### config.mk
export PLATFORM = ihp-sg13g2
export DESIGN_NAME = dmem_access_ctrl
export DESIGN_NICKNAME = d
export VERILOG_FILES = /design/src/rtl/dmem_access_ctrl.sv
export SDC_FILE = /design/constraint.sdc
export NUM_CORES = 1
export LEC_CHECK = 0
export BUFFER_PORTS_ARGS = -buffer_cell sg13g2_buf_2
export CAP_MARGIN = 20
export CORE_MARGIN = 30
export CORE_UTILIZATION = 39
export CTS_BUF_LIST = sg13g2_buf_8
export DETAILED_ROUTE_END_ITERATION = 12
export PLACE_DENSITY = 0.68
export SETUP_SLACK_MARGIN = 0.15
export SYNTH_ARGS = -nofsm -noshare
export SYNTH_HDL_FRONTEND = slang
export SYNTH_SLANG_ARGS = --single-unit
### constraint.sdc
create_clock -name clk -period 2.8 [get_ports clk]
set_clock_uncertainty 0.2 [all_clocks]
set_input_delay 0.28 -clock clk [delete_from_list [all_inputs] [get_ports clk]]
set_output_delay 0.28 -clock clk [all_outputs]
set_load 0.005 [all_outputs]
### src/rtl/dmem_access_ctrl.sv
`default_nettype none
// ============================================================================
// dmem_access_ctrl : MEM-stage load/store initiator for the 256x64 data memory
// Optional macro DMEM_BOUNDS_CHECK_EN rejects out-of-range loads/stores.
// Revision 1.0
// ============================================================================
module dmem_access_ctrl #(
    parameter int DATA_W     = 64,
    parameter int ADDR_BITS  = 8,
    parameter int RD_LATENCY = 1,
    parameter int RD_W       = 5
) (
    input  logic              clk,
    input  logic              rst_n,
    input  logic              req_valid,
    input  logic              req_read,
    input  logic              req_write,
    input  logic [DATA_W-1:0] req_addr,
    input  logic [DATA_W-1:0] req_wdata,
    input  logic [RD_W-1:0]   req_rd,
    output logic              req_ready,
    output logic [DATA_W-1:0] mem_address,
    output logic [DATA_W-1:0] mem_write_data,
    output logic              mem_write,
    output logic              mem_read,
    input  logic [DATA_W-1:0] mem_readdata,
    output logic              wb_valid,
    output logic              wb_we,
    output logic [DATA_W-1:0] wb_data,
    output logic [RD_W-1:0]   wb_rd,
    output logic              addr_err
);

    localparam int               CNT_W    = $clog2(RD_LATENCY + 1);
    localparam logic [CNT_W-1:0] CNT_INIT = CNT_W'(RD_LATENCY - 1);

    if (RD_LATENCY < 1 || ADDR_BITS < 1 || ADDR_BITS >= DATA_W) begin : g_bad_params
        $error("dmem_access_ctrl: illegal parameter set");
    end

    typedef enum logic [1:0] {
        IDLE    = 2'd0,
        BUSY_WR = 2'd1,
        BUSY_RD = 2'd2
    } state_t;

    state_t            state, state_nxt;
    logic [CNT_W-1:0]  cnt, cnt_nxt;
    logic [RD_W-1:0]   op_rd, op_rd_nxt;
    logic [DATA_W-1:0] mem_address_nxt, mem_write_data_nxt, wb_data_nxt;
    logic              mem_write_nxt, mem_read_nxt, wb_valid_nxt, wb_we_nxt;
    logic [RD_W-1:0]   wb_rd_nxt;
    logic              accept;

    // Gated by rst_n so every output reads 0 while reset is held
    assign req_ready = rst_n & (state == IDLE);
    assign accept    = req_valid & req_ready;

`ifdef DMEM_BOUNDS_CHECK_EN
    logic addr_err_nxt;
    logic oor_reject;
    assign oor_reject = (req_read | req_write) & (|req_addr[DATA_W-1:ADDR_BITS]);
`else
    assign addr_err = 1'b0;
`endif

    always_comb begin
        state_nxt          = state;
        cnt_nxt            = cnt;
        op_rd_nxt          = op_rd;
        mem_address_nxt    = mem_address;
        mem_write_data_nxt = mem_write_data;
        mem_write_nxt      = 1'b0;
        mem_read_nxt       = 1'b0;
        wb_valid_nxt       = 1'b0;
        wb_we_nxt          = wb_we;
        wb_data_nxt        = wb_data;
        wb_rd_nxt          = wb_rd;
`ifdef DMEM_BOUNDS_CHECK_EN
        addr_err_nxt       = 1'b0;
`endif
        case (state)
            IDLE: begin
                if (accept) begin
`ifdef DMEM_BOUNDS_CHECK_EN
                    if (oor_reject) begin
                        wb_valid_nxt = 1'b1;
                        wb_we_nxt    = 1'b0;
                        wb_data_nxt  = '0;
                        wb_rd_nxt    = req_rd;
                        addr_err_nxt = 1'b1;
                    end else
`endif
                    if (req_write) begin
                        mem_address_nxt    = req_addr;
                        mem_write_data_nxt = req_wdata;
                        mem_write_nxt      = 1'b1;
                        op_rd_nxt          = req_rd;
                        state_nxt          = BUSY_WR;
                    end else if (req_read) begin
                        mem_address_nxt = req_addr;
                        mem_read_nxt    = 1'b1;
                        cnt_nxt         = CNT_INIT;
                        op_rd_nxt       = req_rd;
                        state_nxt       = BUSY_RD;
                    end else begin
                        wb_valid_nxt = 1'b1;
                        wb_we_nxt    = 1'b1;
                        wb_data_nxt  = req_addr;
                        wb_rd_nxt    = req_rd;
                    end
                end
            end
            BUSY_WR: begin
                wb_valid_nxt = 1'b1;
                wb_we_nxt    = 1'b0;
                wb_data_nxt  = '0;
                wb_rd_nxt    = op_rd;
                state_nxt    = IDLE;
            end
            BUSY_RD: begin
                if (cnt != '0) begin
                    cnt_nxt      = cnt - CNT_W'(1);
                    mem_read_nxt = 1'b1;
                end else begin
                    wb_valid_nxt = 1'b1;
                    wb_we_nxt    = 1'b1;
                    wb_data_nxt  = mem_readdata;
                    wb_rd_nxt    = op_rd;
                    state_nxt    = IDLE;
                end
            end
            default: state_nxt = IDLE;
        endcase
    end

    always_ff @(posedge clk or negedge rst_n) begin
        if (!rst_n) begin
            state          <= IDLE;
            cnt            <= '0;
            op_rd          <= '0;
            mem_address    <= '0;
            mem_write_data <= '0;
            mem_write      <= 1'b0;
            mem_read       <= 1'b0;
            wb_valid       <= 1'b0;
            wb_we          <= 1'b0;
            wb_data        <= '0;
            wb_rd          <= '0;
        end else begin
            state          <= state_nxt;
            cnt            <= cnt_nxt;
            op_rd          <= op_rd_nxt;
            mem_address    <= mem_address_nxt;
            mem_write_data <= mem_write_data_nxt;
            mem_write      <= mem_write_nxt;
            mem_read       <= mem_read_nxt;
            wb_valid       <= wb_valid_nxt;
            wb_we          <= wb_we_nxt;
            wb_data        <= wb_data_nxt;
            wb_rd          <= wb_rd_nxt;
        end
    end

`ifdef DMEM_BOUNDS_CHECK_EN
    always_ff @(posedge clk or negedge rst_n) begin
        if (!rst_n) addr_err <= 1'b0;
        else        addr_err <= addr_err_nxt;
    end
`endif

endmodule
`default_nettype wire
==> results of run 1 <==
-- per-layer routing --
| metal | wire, um | GRT usage (%) | up-vias |
|---|---|---|---|
| Metal5 | 20 | 0 | - |
| Metal4 | 1300 | 0.0893 | 2 |
| Metal3 | 24400 | 15.5 | 147 |
| Metal2 | 23600 | 18.9 | 3460 |
| Metal1 | - | - | 3659 |
-- worst paths after layout --
path / to / slack, ps / depth (start not counted)
worst max-delay path: mem_address[17]$_DFFE_PN0P_ / 870 / 7
min in group clk: mem_write_data[47]$_DFFE_PN0P_ / 20 / 2
max in group asynchronous: wb_rd[2]$_DFFE_PN0P_ / 1270 / 6
worst max register to register: mem_address[17]$_DFFE_PN0P_ / 870 / 7
worst min-delay path: mem_write_data[43]$_DFFE_PN0P_ / 10 / 1
worst min register to register: wb_we$_DFFE_PN0P_ / 100 / 2
-- critical path, cell delays in order, from the launching register on --
cell	delay [ps]
dfrbpq_1	240
nor2_2	130
buf_1	180
nand3_1	170
or2_1	250
buf_1	220
buf_1	230
mux2_1	180
-- layout by cell type (no fill, tap or decap) --
| master | n |
|---|---|
| a21o_1 | 1 |
| buf_1 | 94 |
| nand3_1 | 2 |
| inv_1 | 71 |
| buf_8 | 33 |
| dfrbpq_1 | 208 |
| and2_1 | 2 |
| nor2_2 | 1 |
| or2_1 | 2 |
| buf_2 | 404 |
| tielo | 1 |
| nor2_1 | 1 |
| xnor2_1 | 1 |
| dlygate4sd3_1 | 73 |
| nor3_1 | 2 |
| a22oi_1 | 65 |
| mux2_1 | 271 |
-- report_power, final --
part	internal, mW	switching, mW	total (mW)
sequential	4.82	0.239	5.06
clock	0.868	0.720	1.59
combinational	0.861	0.594	1.46
total	6.55	1.55	8.11
-- layout make-up --
cell class	instances	area, sq um
fillers	2185	19600
flip-flops and latches	208	10200
multi-input cells	348	5740
repair buffers	571	5540
clock buffers	33	778
inverters	71	386
tie cells	1	7.26
-- stage by stage --
step	power, mW	hold WS, ps
6_report	8.11	12.1
5_1_grt	8.40	0.237
4_1_cts	8.12	0.248
3_5_place_dp	6.48	90.3
3_3_place_gp	6.47	80.8
2_1_floorplan	5.58	75.8
-- registers in the layout, summed over array words and instances, names as in the netlist --
register / flops
wb_we: 1
mem_address: 64
mem_read: 1
wb_rd: 5
mem_write: 1
mem_write_data: 64
wb_valid: 1
state: 2
op_rd: 5
wb_data: 64
-- cell families after synthesis --
logic type	Yosys count
multiplexers	271
flip-flops	208
buffers and inverters	119
AO/OA/AOI/OAI	66
AND/OR/NAND/NOR	10
XOR/XNOR	1
other	1
-- timing repair --
| item | CTS | global route |
|---|---|---|
| hold buffers | 61 | 12 |
| resized for setup | 0 | 0 |
| hold endpoints to repair | 62 | 12 |
==> flow_metrics.env, run 1 <==
export IMPL_clkLatencyLatePin_ps=260
export IMPL_grt_ovfl_total=0
export IMPL_ir_drop_v=0.00323
export IMPL_grt_use_total_pct=8.55
export IMPL_cts_root_buf="buf_8"
export IMPL_drt_iter0_markers=357
export IMPL_max_slew_margin_pct=85.7
export IMPL_grt_pass1_vias=7926
export IMPL_crit_start="state[1]$_DFFE_PN0P_"
export IMPL_place_area_sq_um=20700
export IMPL_preCtsSetupSlack_ps=844
export IMPL_synth_compound_area_share_pct=4.27
export IMPL_synth_cells=676
export IMPL_final_max_slew_violation_count=0
export IMPL_endpoint_kind="flip-flop"
export IMPL_worstReg2RegStart="state[1]$_DFFE_PN0P_"
export IMPL_drive_gt1_share_pct=35.6
export IMPL_fp_dieW_um=268
export IMPL_cellLeakagePower_nw=1420
export IMPL_post_cts_setup_buffers=0
export IMPL_synth_area_leader_cell="dfrbpq_1"
export IMPL_fmax_ghz=0.518
export IMPL_post_route_period_util_pct=68.9
export IMPL_synth_cell_types=17
export IMPL_synthMuxAreaShare_pct=29.3
export IMPL_post_drt_wl_per_cell_um=40.0
export IMPL_synth_seq_cells=208
export IMPL_globalplace_congestion=0.632
export IMPL_synth_common_cells="mux2_1 (271), dfrbpq_1 (208), inv_1 (71)"
export IMPL_initial_utilization_pct=39.8
export IMPL_min_path_type="in2async"
export IMPL_drv_fanout=0
export IMPL_finalWorstSetupSlack_ps=871
export IMPL_synth_warnings=1
export IMPL_worst_pin_slew_ps=358
export IMPL_coreArea_sq_um=42200
export IMPL_antenna_found_initial=0
export IMPL_cts_sinks=208
export IMPL_fp_dieH_um=268
export IMPL_io_buffers=403
export IMPL_fin_area_sq_um=22600
export IMPL_grt_max_degree=9
export IMPL_syn_num_nets=878
export IMPL_hpwl_um=39400
export IMPL_fin_crit_ps=1930
export IMPL_syn_area_per_cell_sq_um=24.9
export IMPL_drtPass1Iterations=5
export IMPL_wirelength_um=49300
export IMPL_vias=7268
export IMPL_critPathArrivalTime_ps=1880
export IMPL_viasPerCell=5.90
export IMPL_fin_cells=1232
export IMPL_rows=54
export IMPL_taps=0
export IMPL_synth_xor_area_share_pct=0.0864
export IMPL_synth_most_common_cell="mux2_1"
export IMPL_drc_errors=0
export IMPL_antenna_diode_count=0
export IMPL_crit_type="reg2reg"
export IMPL_clockBufferDepth=3
export IMPL_setup_viol=0
export IMPL_startpoint_type="flip-flop"
export IMPL_netlist_area_sq_um=16800
export IMPL_powerDensity_nw_per_um2=358
export IMPL_syn_to_final_growth_pct=34.8
export IMPL_path_max_fanout=8
export IMPL_die_area_sq_um=71600
export IMPL_dp_cells=1126
export IMPL_synthTopCellsByArea="dfrbpq_1 (61%), mux2_1 (29%), a22oi_1 (4.2%)"
export IMPL_yosysTopAreaCellShare_pct=60.7
export IMPL_ant_nets=0
export IMPL_maxCapViolCount=0
export IMPL_synth_comb_area_leader="multiplexers"
export IMPL_hold_viol_final=0
export IMPL_synth_flop_cell="dfrbpq_1"
export IMPL_cts_buffers_inserted=31
export IMPL_yosysSeqAreaShare_pct=60.7
export IMPL_fin_nets=1434
export IMPL_finalSetupTns_ps=0
export IMPL_htree_levels=2
export IMPL_clk_pin_slew_ps=30
export IMPL_rsz0062_at_grt="false"
export IMPL_synthSimpleGateAreaFrac_pct=0.540
export IMPL_final_util_pct=53.6
export IMPL_num_io_pins=405
export IMPL_required_ps=2750
export IMPL_grt_pass1_wl_um=67600
export IMPL_status="completed"
export IMPL_tritoncts="done"
Power figures use the tool's default switching activity.
==> inputs of run 2 (changes only) <==
ABC_AREA = 1   (was not set)
PLACE_DENSITY = 0.7   (was 0.68)
clock period = 1.7 ns   (was 2.8 ns; I/O delays follow)
==> run 2 against run 1 <==
Net effect: routed wire length rose by 20%; die area rose by 3.6%; global-route usage rose by 1.5 points; clock power rose by 65%; critical endpoint is now mem_address[30]$_DFFE_PN0P_; worst hold slack got worse by 2.6 ps; count of clock-buffer cells in the layout did not move; non-clock buffer count rose by 186; synthesized cell count rose by 66%.
==> flow_metrics.env, run 2 <==
export IMPL_post_route_period_util_pct=86.4
export IMPL_required_ps=1660
export IMPL_io_buffers=403
export IMPL_cp_common_cell="nand2_1"
export IMPL_critPathArrivalTime_ps=1430
export IMPL_worst_pin_slew_ps=254
export IMPL_yosysTopAreaCellShare_pct=58.0
export IMPL_yosysSeqAreaShare_pct=58.0
export IMPL_syn_num_nets=1322
export IMPL_syn_area_per_cell_sq_um=15.7
export IMPL_grt_ovfl_total=0
export IMPL_fp_dieW_um=272
export IMPL_clockBufferDepth=3
export IMPL_grt_pass1_vias=10540
export IMPL_synth_most_common_cell="nand2_1"
export IMPL_syn_to_final_growth_pct=45.5
export IMPL_rows=56
export IMPL_internal_power_mw=10.5
export IMPL_cp_cell_sequence="dlygate4sd3_1, buf_2, inv_1, a21oi_2, buf_8, inv_8, buf_4, buf_1, nand2_1, nand2_1"
export IMPL_taps=0
export IMPL_netlist_area_sq_um=17600
export IMPL_die_area_sq_um=74200
export IMPL_finalSetupTns_ps=0
export IMPL_cts_root_buf="buf_8"
export IMPL_crit_type="in2reg"
export IMPL_cp_top_family="buffers and inverters"
export IMPL_cts_sinks=208
export IMPL_synth_cell_types=19
export IMPL_drc_errors=0
export IMPL_fin_nets=2042
export IMPL_cpPeakStageDelay_ps=380
export IMPL_grt_max_degree=9
export IMPL_synth_area_leader_cell="dfrbpq_1"
export IMPL_pwr_share_seq_pct=61.8
export IMPL_synth_compound_area_share_pct=6.94
export IMPL_fp_dieH_um=272
export IMPL_clkPwrFrac_pct=19.9
export IMPL_cts_buffers_inserted=31
export IMPL_place_area_sq_um=21500
export IMPL_min_path_type="in2async"
export IMPL_layout_commonest_cell="nand2_1"
export IMPL_power_switching_mw=2.76
export IMPL_drv_fanout=0
export IMPL_startpoint_type="primary input"
export IMPL_coreArea_sq_um=44800
export IMPL_drtPass1Iterations=5
export IMPL_drt_iter0_markers=590
export IMPL_post_drt_wl_per_cell_um=32.2
export IMPL_synth_seq_cells=208
export IMPL_hpwl_um=43100
export IMPL_clkLatencyLatePin_ps=270
export IMPL_drive_gt1_share_pct=27.8
export IMPL_fin_crit_ps=1470
export IMPL_synth_common_cells="nand2_1 (465), dfrbpq_1 (208), inv_1 (141)"
export IMPL_synth_flop_cell="dfrbpq_1"
export IMPL_rsz0062_at_grt="true"
export IMPL_grt_use_total_pct=10.1
export IMPL_cellLeakagePower_nw=1430
export IMPL_mostFrequentLayoutCells="nand2_1 (462), buf_2 (431), dfrbpq_1 (208)"
export IMPL_fmax_ghz=0.681
export IMPL_final_max_slew_violation_count=0
export IMPL_setup_viol=0
export IMPL_grt_pass1_wl_um=83900
export IMPL_worst_path_buf_inv=7
export IMPL_largest_registers="mem_address: 64 flops, mem_write_data: 64 flops, wb_data: 64 flops"
export IMPL_max_slew_margin_pct=89.9
export IMPL_p_comb_share_pct=18.3
export IMPL_initial_utilization_pct=39.2
export IMPL_p_sw_share_pct=20.8
export IMPL_tritoncts="done"
export IMPL_cp_slowest_cell="dlygate4sd3_1"
export IMPL_powerDensity_nw_per_um2=517
export IMPL_vias=10203
export IMPL_clk_pin_slew_ps=30
export IMPL_synthSimpleGateAreaFrac_pct=24.5
export IMPL_antenna_found_initial=0
export IMPL_synthTopCellsByArea="dfrbpq_1 (58%), nand2_1 (19%), o21ai_1 (6.9%)"
export IMPL_maxCapViolCount=0
export IMPL_ir_drop_v=0.0151
export IMPL_synth_comb_area_leader="simple AND/OR/NAND/NOR gates"
export IMPL_num_io_pins=405
export IMPL_synth_cells=1120
export IMPL_endpoint_kind="flip-flop"
export IMPL_fin_area_sq_um=25600
export IMPL_synthMuxAreaShare_pct=0
export IMPL_hold_viol_final=0
export IMPL_status="completed"
export IMPL_synth_xor_area_share_pct=0.0826
export IMPL_globalplace_congestion=0.643
export IMPL_path_max_fanout=8
export IMPL_wirelength_um=59200
export IMPL_ant_nets=0
export IMPL_antenna_diode_count=0
export IMPL_htree_levels=2
export IMPL_synth_warnings=1
export IMPL_viasPerCell=5.55
## run 2: stage by stage
stage | util (%) | setup WS [ps] | std cells | hold WS (ps) | power (mW)
floorplan | - | 519 | 1120 | 28.7 | 8.92
global placement | 48.0 | 160 | 1608 | 75.7 | 10.2
detailed placement | 48.0 | 113 | 1608 | 78.9 | 10.3
CTS | 57.0 | 156 | 1839 | 0.333 | 13.2
global route | 57.1 | 129 | 1840 | 0.776 | 13.7
finish | 57.1 | 231 | 1840 | 9.55 | 13.2
## run 2: worst paths after layout
check | endpoint | cells after the start | slack [ps] | from
min | wb_data[42]$_DFFE_PN0P_ | 2 | 10 | rst_n
min reg2reg | mem_address[48]$_DFFE_PN0P_ | 2 | 80 | mem_address[48]$_DFFE_PN0P_
max reg2reg | mem_address[4]$_DFFE_PN0P_ | 7 | 270 | state[1]$_DFFE_PN0P_
max in group asynchronous | mem_address[25]$_DFFE_PN0P_ | 5 | 440 | rst_n
min in group clk | wb_data[43]$_DFFE_PN0P_ | 5 | 10 | mem_readdata[43]
max | mem_address[30]$_DFFE_PN0P_ | 10 | 230 | req_read
## run 2: cell families after synthesis
kind of cell    Yosys count
simple gates            564
buf+inv                 212
flops                   208
compound gates          134
xor+xnor                  1
other cells               1
## run 2: metal layers
layer   global-route usage (%)  part of all wire [%]  wire [um]
Metal4                   0.491                   3.9       2290
Metal2                    22.9                    47      27900
Metal5                       0                0.0034          2
Metal3                    17.5                    49      29000
## run 2: area by class of cell
type / instances / area [sq um]
inverter: 142 / 786
fill: 2302 / 19200
clock buffer: 33 / 778
sequential: 208 / 10200
timing repair buffer: 757 / 8270
multi-input combinational: 699 / 5550
tie: 1 / 7.26
## run 2: repair_timing
action	CTS	global route
endpoints found under the setup margin	1	99
hold buffers	196	0
setup buffers	2	1
pin swaps	0	1
gates cloned	0	0
hold endpoints to repair	201	0
gates resized for setup	0	13
## run 2: power groups by stage
stage	clock (mW)	sequential, mW	combinational, mW
floorplan	0	8.17	0.743
global route	2.82	8.25	2.64
global placement	0	8.20	2.05
detailed placement	0	8.22	2.08
CTS	2.66	8.17	2.37
finish	2.63	8.18	2.42
==> inputs of run 3 (changes only) <==
==> constraint.sdc (replaced) <==
create_clock -name clk -period 1.7 [get_ports clk]
set_clock_uncertainty 0.2 [all_clocks]
set_input_delay 0.425 -clock clk [delete_from_list [all_inputs] [get_ports clk]]
set_output_delay 0.425 -clock clk [all_outputs]
set_load 0.005 [all_outputs]
==> run 3 against run 2 <==
Net effect: sequential share of layout area grew 5.7 points; worst hold slack gained 76 ps; via count shrank 15%; critical endpoint is now req_ready; highest routed layer is now Metal4; critical path depth shrank 6.
==> flow_metrics.env, run 3 (synthesis results as in run 2) <==
export IMPL_final_max_slew_violation_count=0
export IMPL_vias=8711
export IMPL_io_buffers=403
export IMPL_startpoint_type="flip-flop"
export IMPL_clockBufferDepth=3
export IMPL_rows=56
export IMPL_viasPerCell=5.31
export IMPL_mostFrequentLayoutCells="nand2_1 (464), buf_2 (430), dfrbpq_1 (208)"
export IMPL_path_max_fanout=5
export IMPL_cts_root_buf="buf_8"
export IMPL_fp_dieH_um=272
export IMPL_die_area_sq_um=74200
export IMPL_r2r_slack_ps=290
export IMPL_regArea_sq_um=10200
export IMPL_powerDensity_nw_per_um2=573
export IMPL_p_sw_share_pct=20.2
export IMPL_antenna_found_initial=0
export IMPL_grt_pass1_vias=9278
export IMPL_cellLeakagePower_nw=1530
export IMPL_nFillCells=2643
export IMPL_largest_registers="mem_address: 64 flops, mem_write_data: 64 flops, wb_data: 64 flops"
export IMPL_layout_commonest_cell="nand2_1"
export IMPL_wirelength_um=50700
export IMPL_pwr_share_seq_pct=63.6
export IMPL_internal_power_mw=10.2
export IMPL_drive_gt1_share_pct=31.1
export IMPL_maxCapViolCount=0
export IMPL_antenna_diode_count=0
export IMPL_rsz0062_at_grt="false"
export IMPL_clk_pin_slew_ps=30
export IMPL_multi_input_area_sq_um=5550
export IMPL_setup_viol=0
export IMPL_hold_viol_final=0
export IMPL_globalplace_congestion=0.640
export IMPL_tritoncts="done"
export IMPL_initial_utilization_pct=39.2
export IMPL_endpoint_kind="primary output"
export IMPL_post_drt_wl_per_cell_um=30.9
export IMPL_worst_pin_slew_ps=258
export IMPL_grt_ovfl_total=0
export IMPL_min_path_type="reg2reg"
export IMPL_taps=0
export IMPL_coreArea_sq_um=44800
export IMPL_status="completed"
export IMPL_hold_path_depth=2
export IMPL_power_switching_mw=2.59
export IMPL_max_slew_margin_pct=89.7
export IMPL_ant_nets=0
export IMPL_cts_buffers_inserted=31
export IMPL_drtPass1Iterations=4
export IMPL_p_comb_share_pct=16.0
export IMPL_fp_dieW_um=272
export IMPL_drv_fanout=0
export IMPL_hpwl_um=43600
export IMPL_drc_errors=0
export IMPL_ir_drop_v=0.0134
export IMPL_grt_use_total_pct=8.64
export IMPL_holdBufCountCts=0
export IMPL_clkLatencyLatePin_ps=270
export IMPL_fmax_ghz=0.709
export IMPL_whs_endpoint="mem_address[14]$_DFFE_PN0P_"
export IMPL_crit_type="reg2out"
export IMPL_whs_ps=85.6
export IMPL_final_util_pct=50.0
export IMPL_cts_sinks=208
export IMPL_grt_pass1_wl_um=71400
export IMPL_grt_max_degree=9
export IMPL_drt_iter0_markers=408
export IMPL_required_ps=1070
export IMPL_fin_nets=1844
export IMPL_worstHoldStart="mem_address[14]$_DFFE_PN0P_"
export IMPL_num_io_pins=405
export IMPL_clkPwrFrac_pct=20.4
export IMPL_htree_levels=2
export IMPL_critPathArrivalTime_ps=790
export IMPL_worstReg2RegStart="state[1]$_DFFE_PN0P_"
export IMPL_fin_crit_ps=1410
export IMPL_syn_to_final_growth_pct=27.4
export IMPL_rr_endpoint="wb_data[8]$_DFFE_PN0P_"
export IMPL_rr_worst_depth=8
export IMPL_post_route_period_util_pct=83.0
## run 3: changes by cell type in the layout (fill, tap and decap cells not counted)
cell | previous run | this run
nand2_2 | 23 | 21
buf_4 | 14 | 11
dlygate4sd3_1 | 196 | 0
buf_2 | 431 | 430
buf_8 | 40 | 44
nand2_1 | 462 | 464
buf_1 | 109 | 107
## run 3: area by class of cell
class | count | area share (%)
Inverter | 142 | 3.51
Timing Repair Buffer | 559 | 22.7
Clock buffer | 33 | 3.47
Multi-Input combinational cell | 699 | 24.8
Tie cell | 1 | 0.0324
Sequential cell | 208 | 45.5
## run 3: power groups by stage
| stage | combinational [mW] | clock [mW] | sequential (mW) |
|---|---|---|---|
| 6_report | 2.06 | 2.61 | 8.16 |
| 3_3_place_gp | 2.06 | 0 | 8.19 |
| 2_1_floorplan | 0.743 | 0 | 8.17 |
| 5_1_grt | 2.30 | 2.83 | 8.23 |
| 3_5_place_dp | 2.10 | 0 | 8.21 |
| 4_1_cts | 2.10 | 2.66 | 8.16 |
## run 3: metrics by stage
stage / instance area, sq um / total power, mW / setup TNS [ps] / setup WS (ps) / instances
3_5_place_dp: 21600 / 10.3 / -2070 / -250 / 1609
2_1_floorplan: 17600 / 8.92 / 0 / 363 / 1120
6_report: 22400 / 12.8 / 0 / 289 / 1642
3_3_place_gp: 21600 / 10.3 / 0 / 54.1 / 1606
4_1_cts: 22400 / 12.9 / 0 / 176 / 1642
5_1_grt: 22400 / 13.4 / 0 / 164 / 1642
## run 3: worst max-delay path by stage
| stage | startpoint | end | cells past startpoint |
|---|---|---|---|
| floorplan | req_valid | mem_address[52]$_DFFE_PN0P_ | 8 |
| global placement | rst_n | wb_data[24]$_DFFE_PN0P_ | 9 |
| detailed placement | rst_n | mem_address[53]$_DFFE_PN0P_ | 10 |
| CTS | state[1]$_DFFE_PN0P_ | mem_address[63]$_DFFE_PN0P_ | 8 |
| global route | state[1]$_DFFE_PN0P_ | mem_address[12]$_DFFE_PN0P_ | 8 |
| finish | state[1]$_DFFE_PN0P_ | req_ready | 4 |
## run 3: repair_timing
action                                  CTS  global route
gates resized for setup                   2             4
gates cloned                              0             0
endpoints found under the setup margin    8            31
setup buffers                             1             0
## run 3: routing by layer
metal	wire [um]	global-route usage, %	vias to the layer above
Metal1	-	-	4645
Metal2	23000	17.8	3941
Metal3	26900	16.6	125
Metal4	815	0.152	0
Metal5	0	0	-
## run 3: critical path, cell delays in order, from the launching register on
cell	delay, ps
dfrbpq_1	220
nor2_2	80
nand2_1	90
inv_1	60
buf_2	90
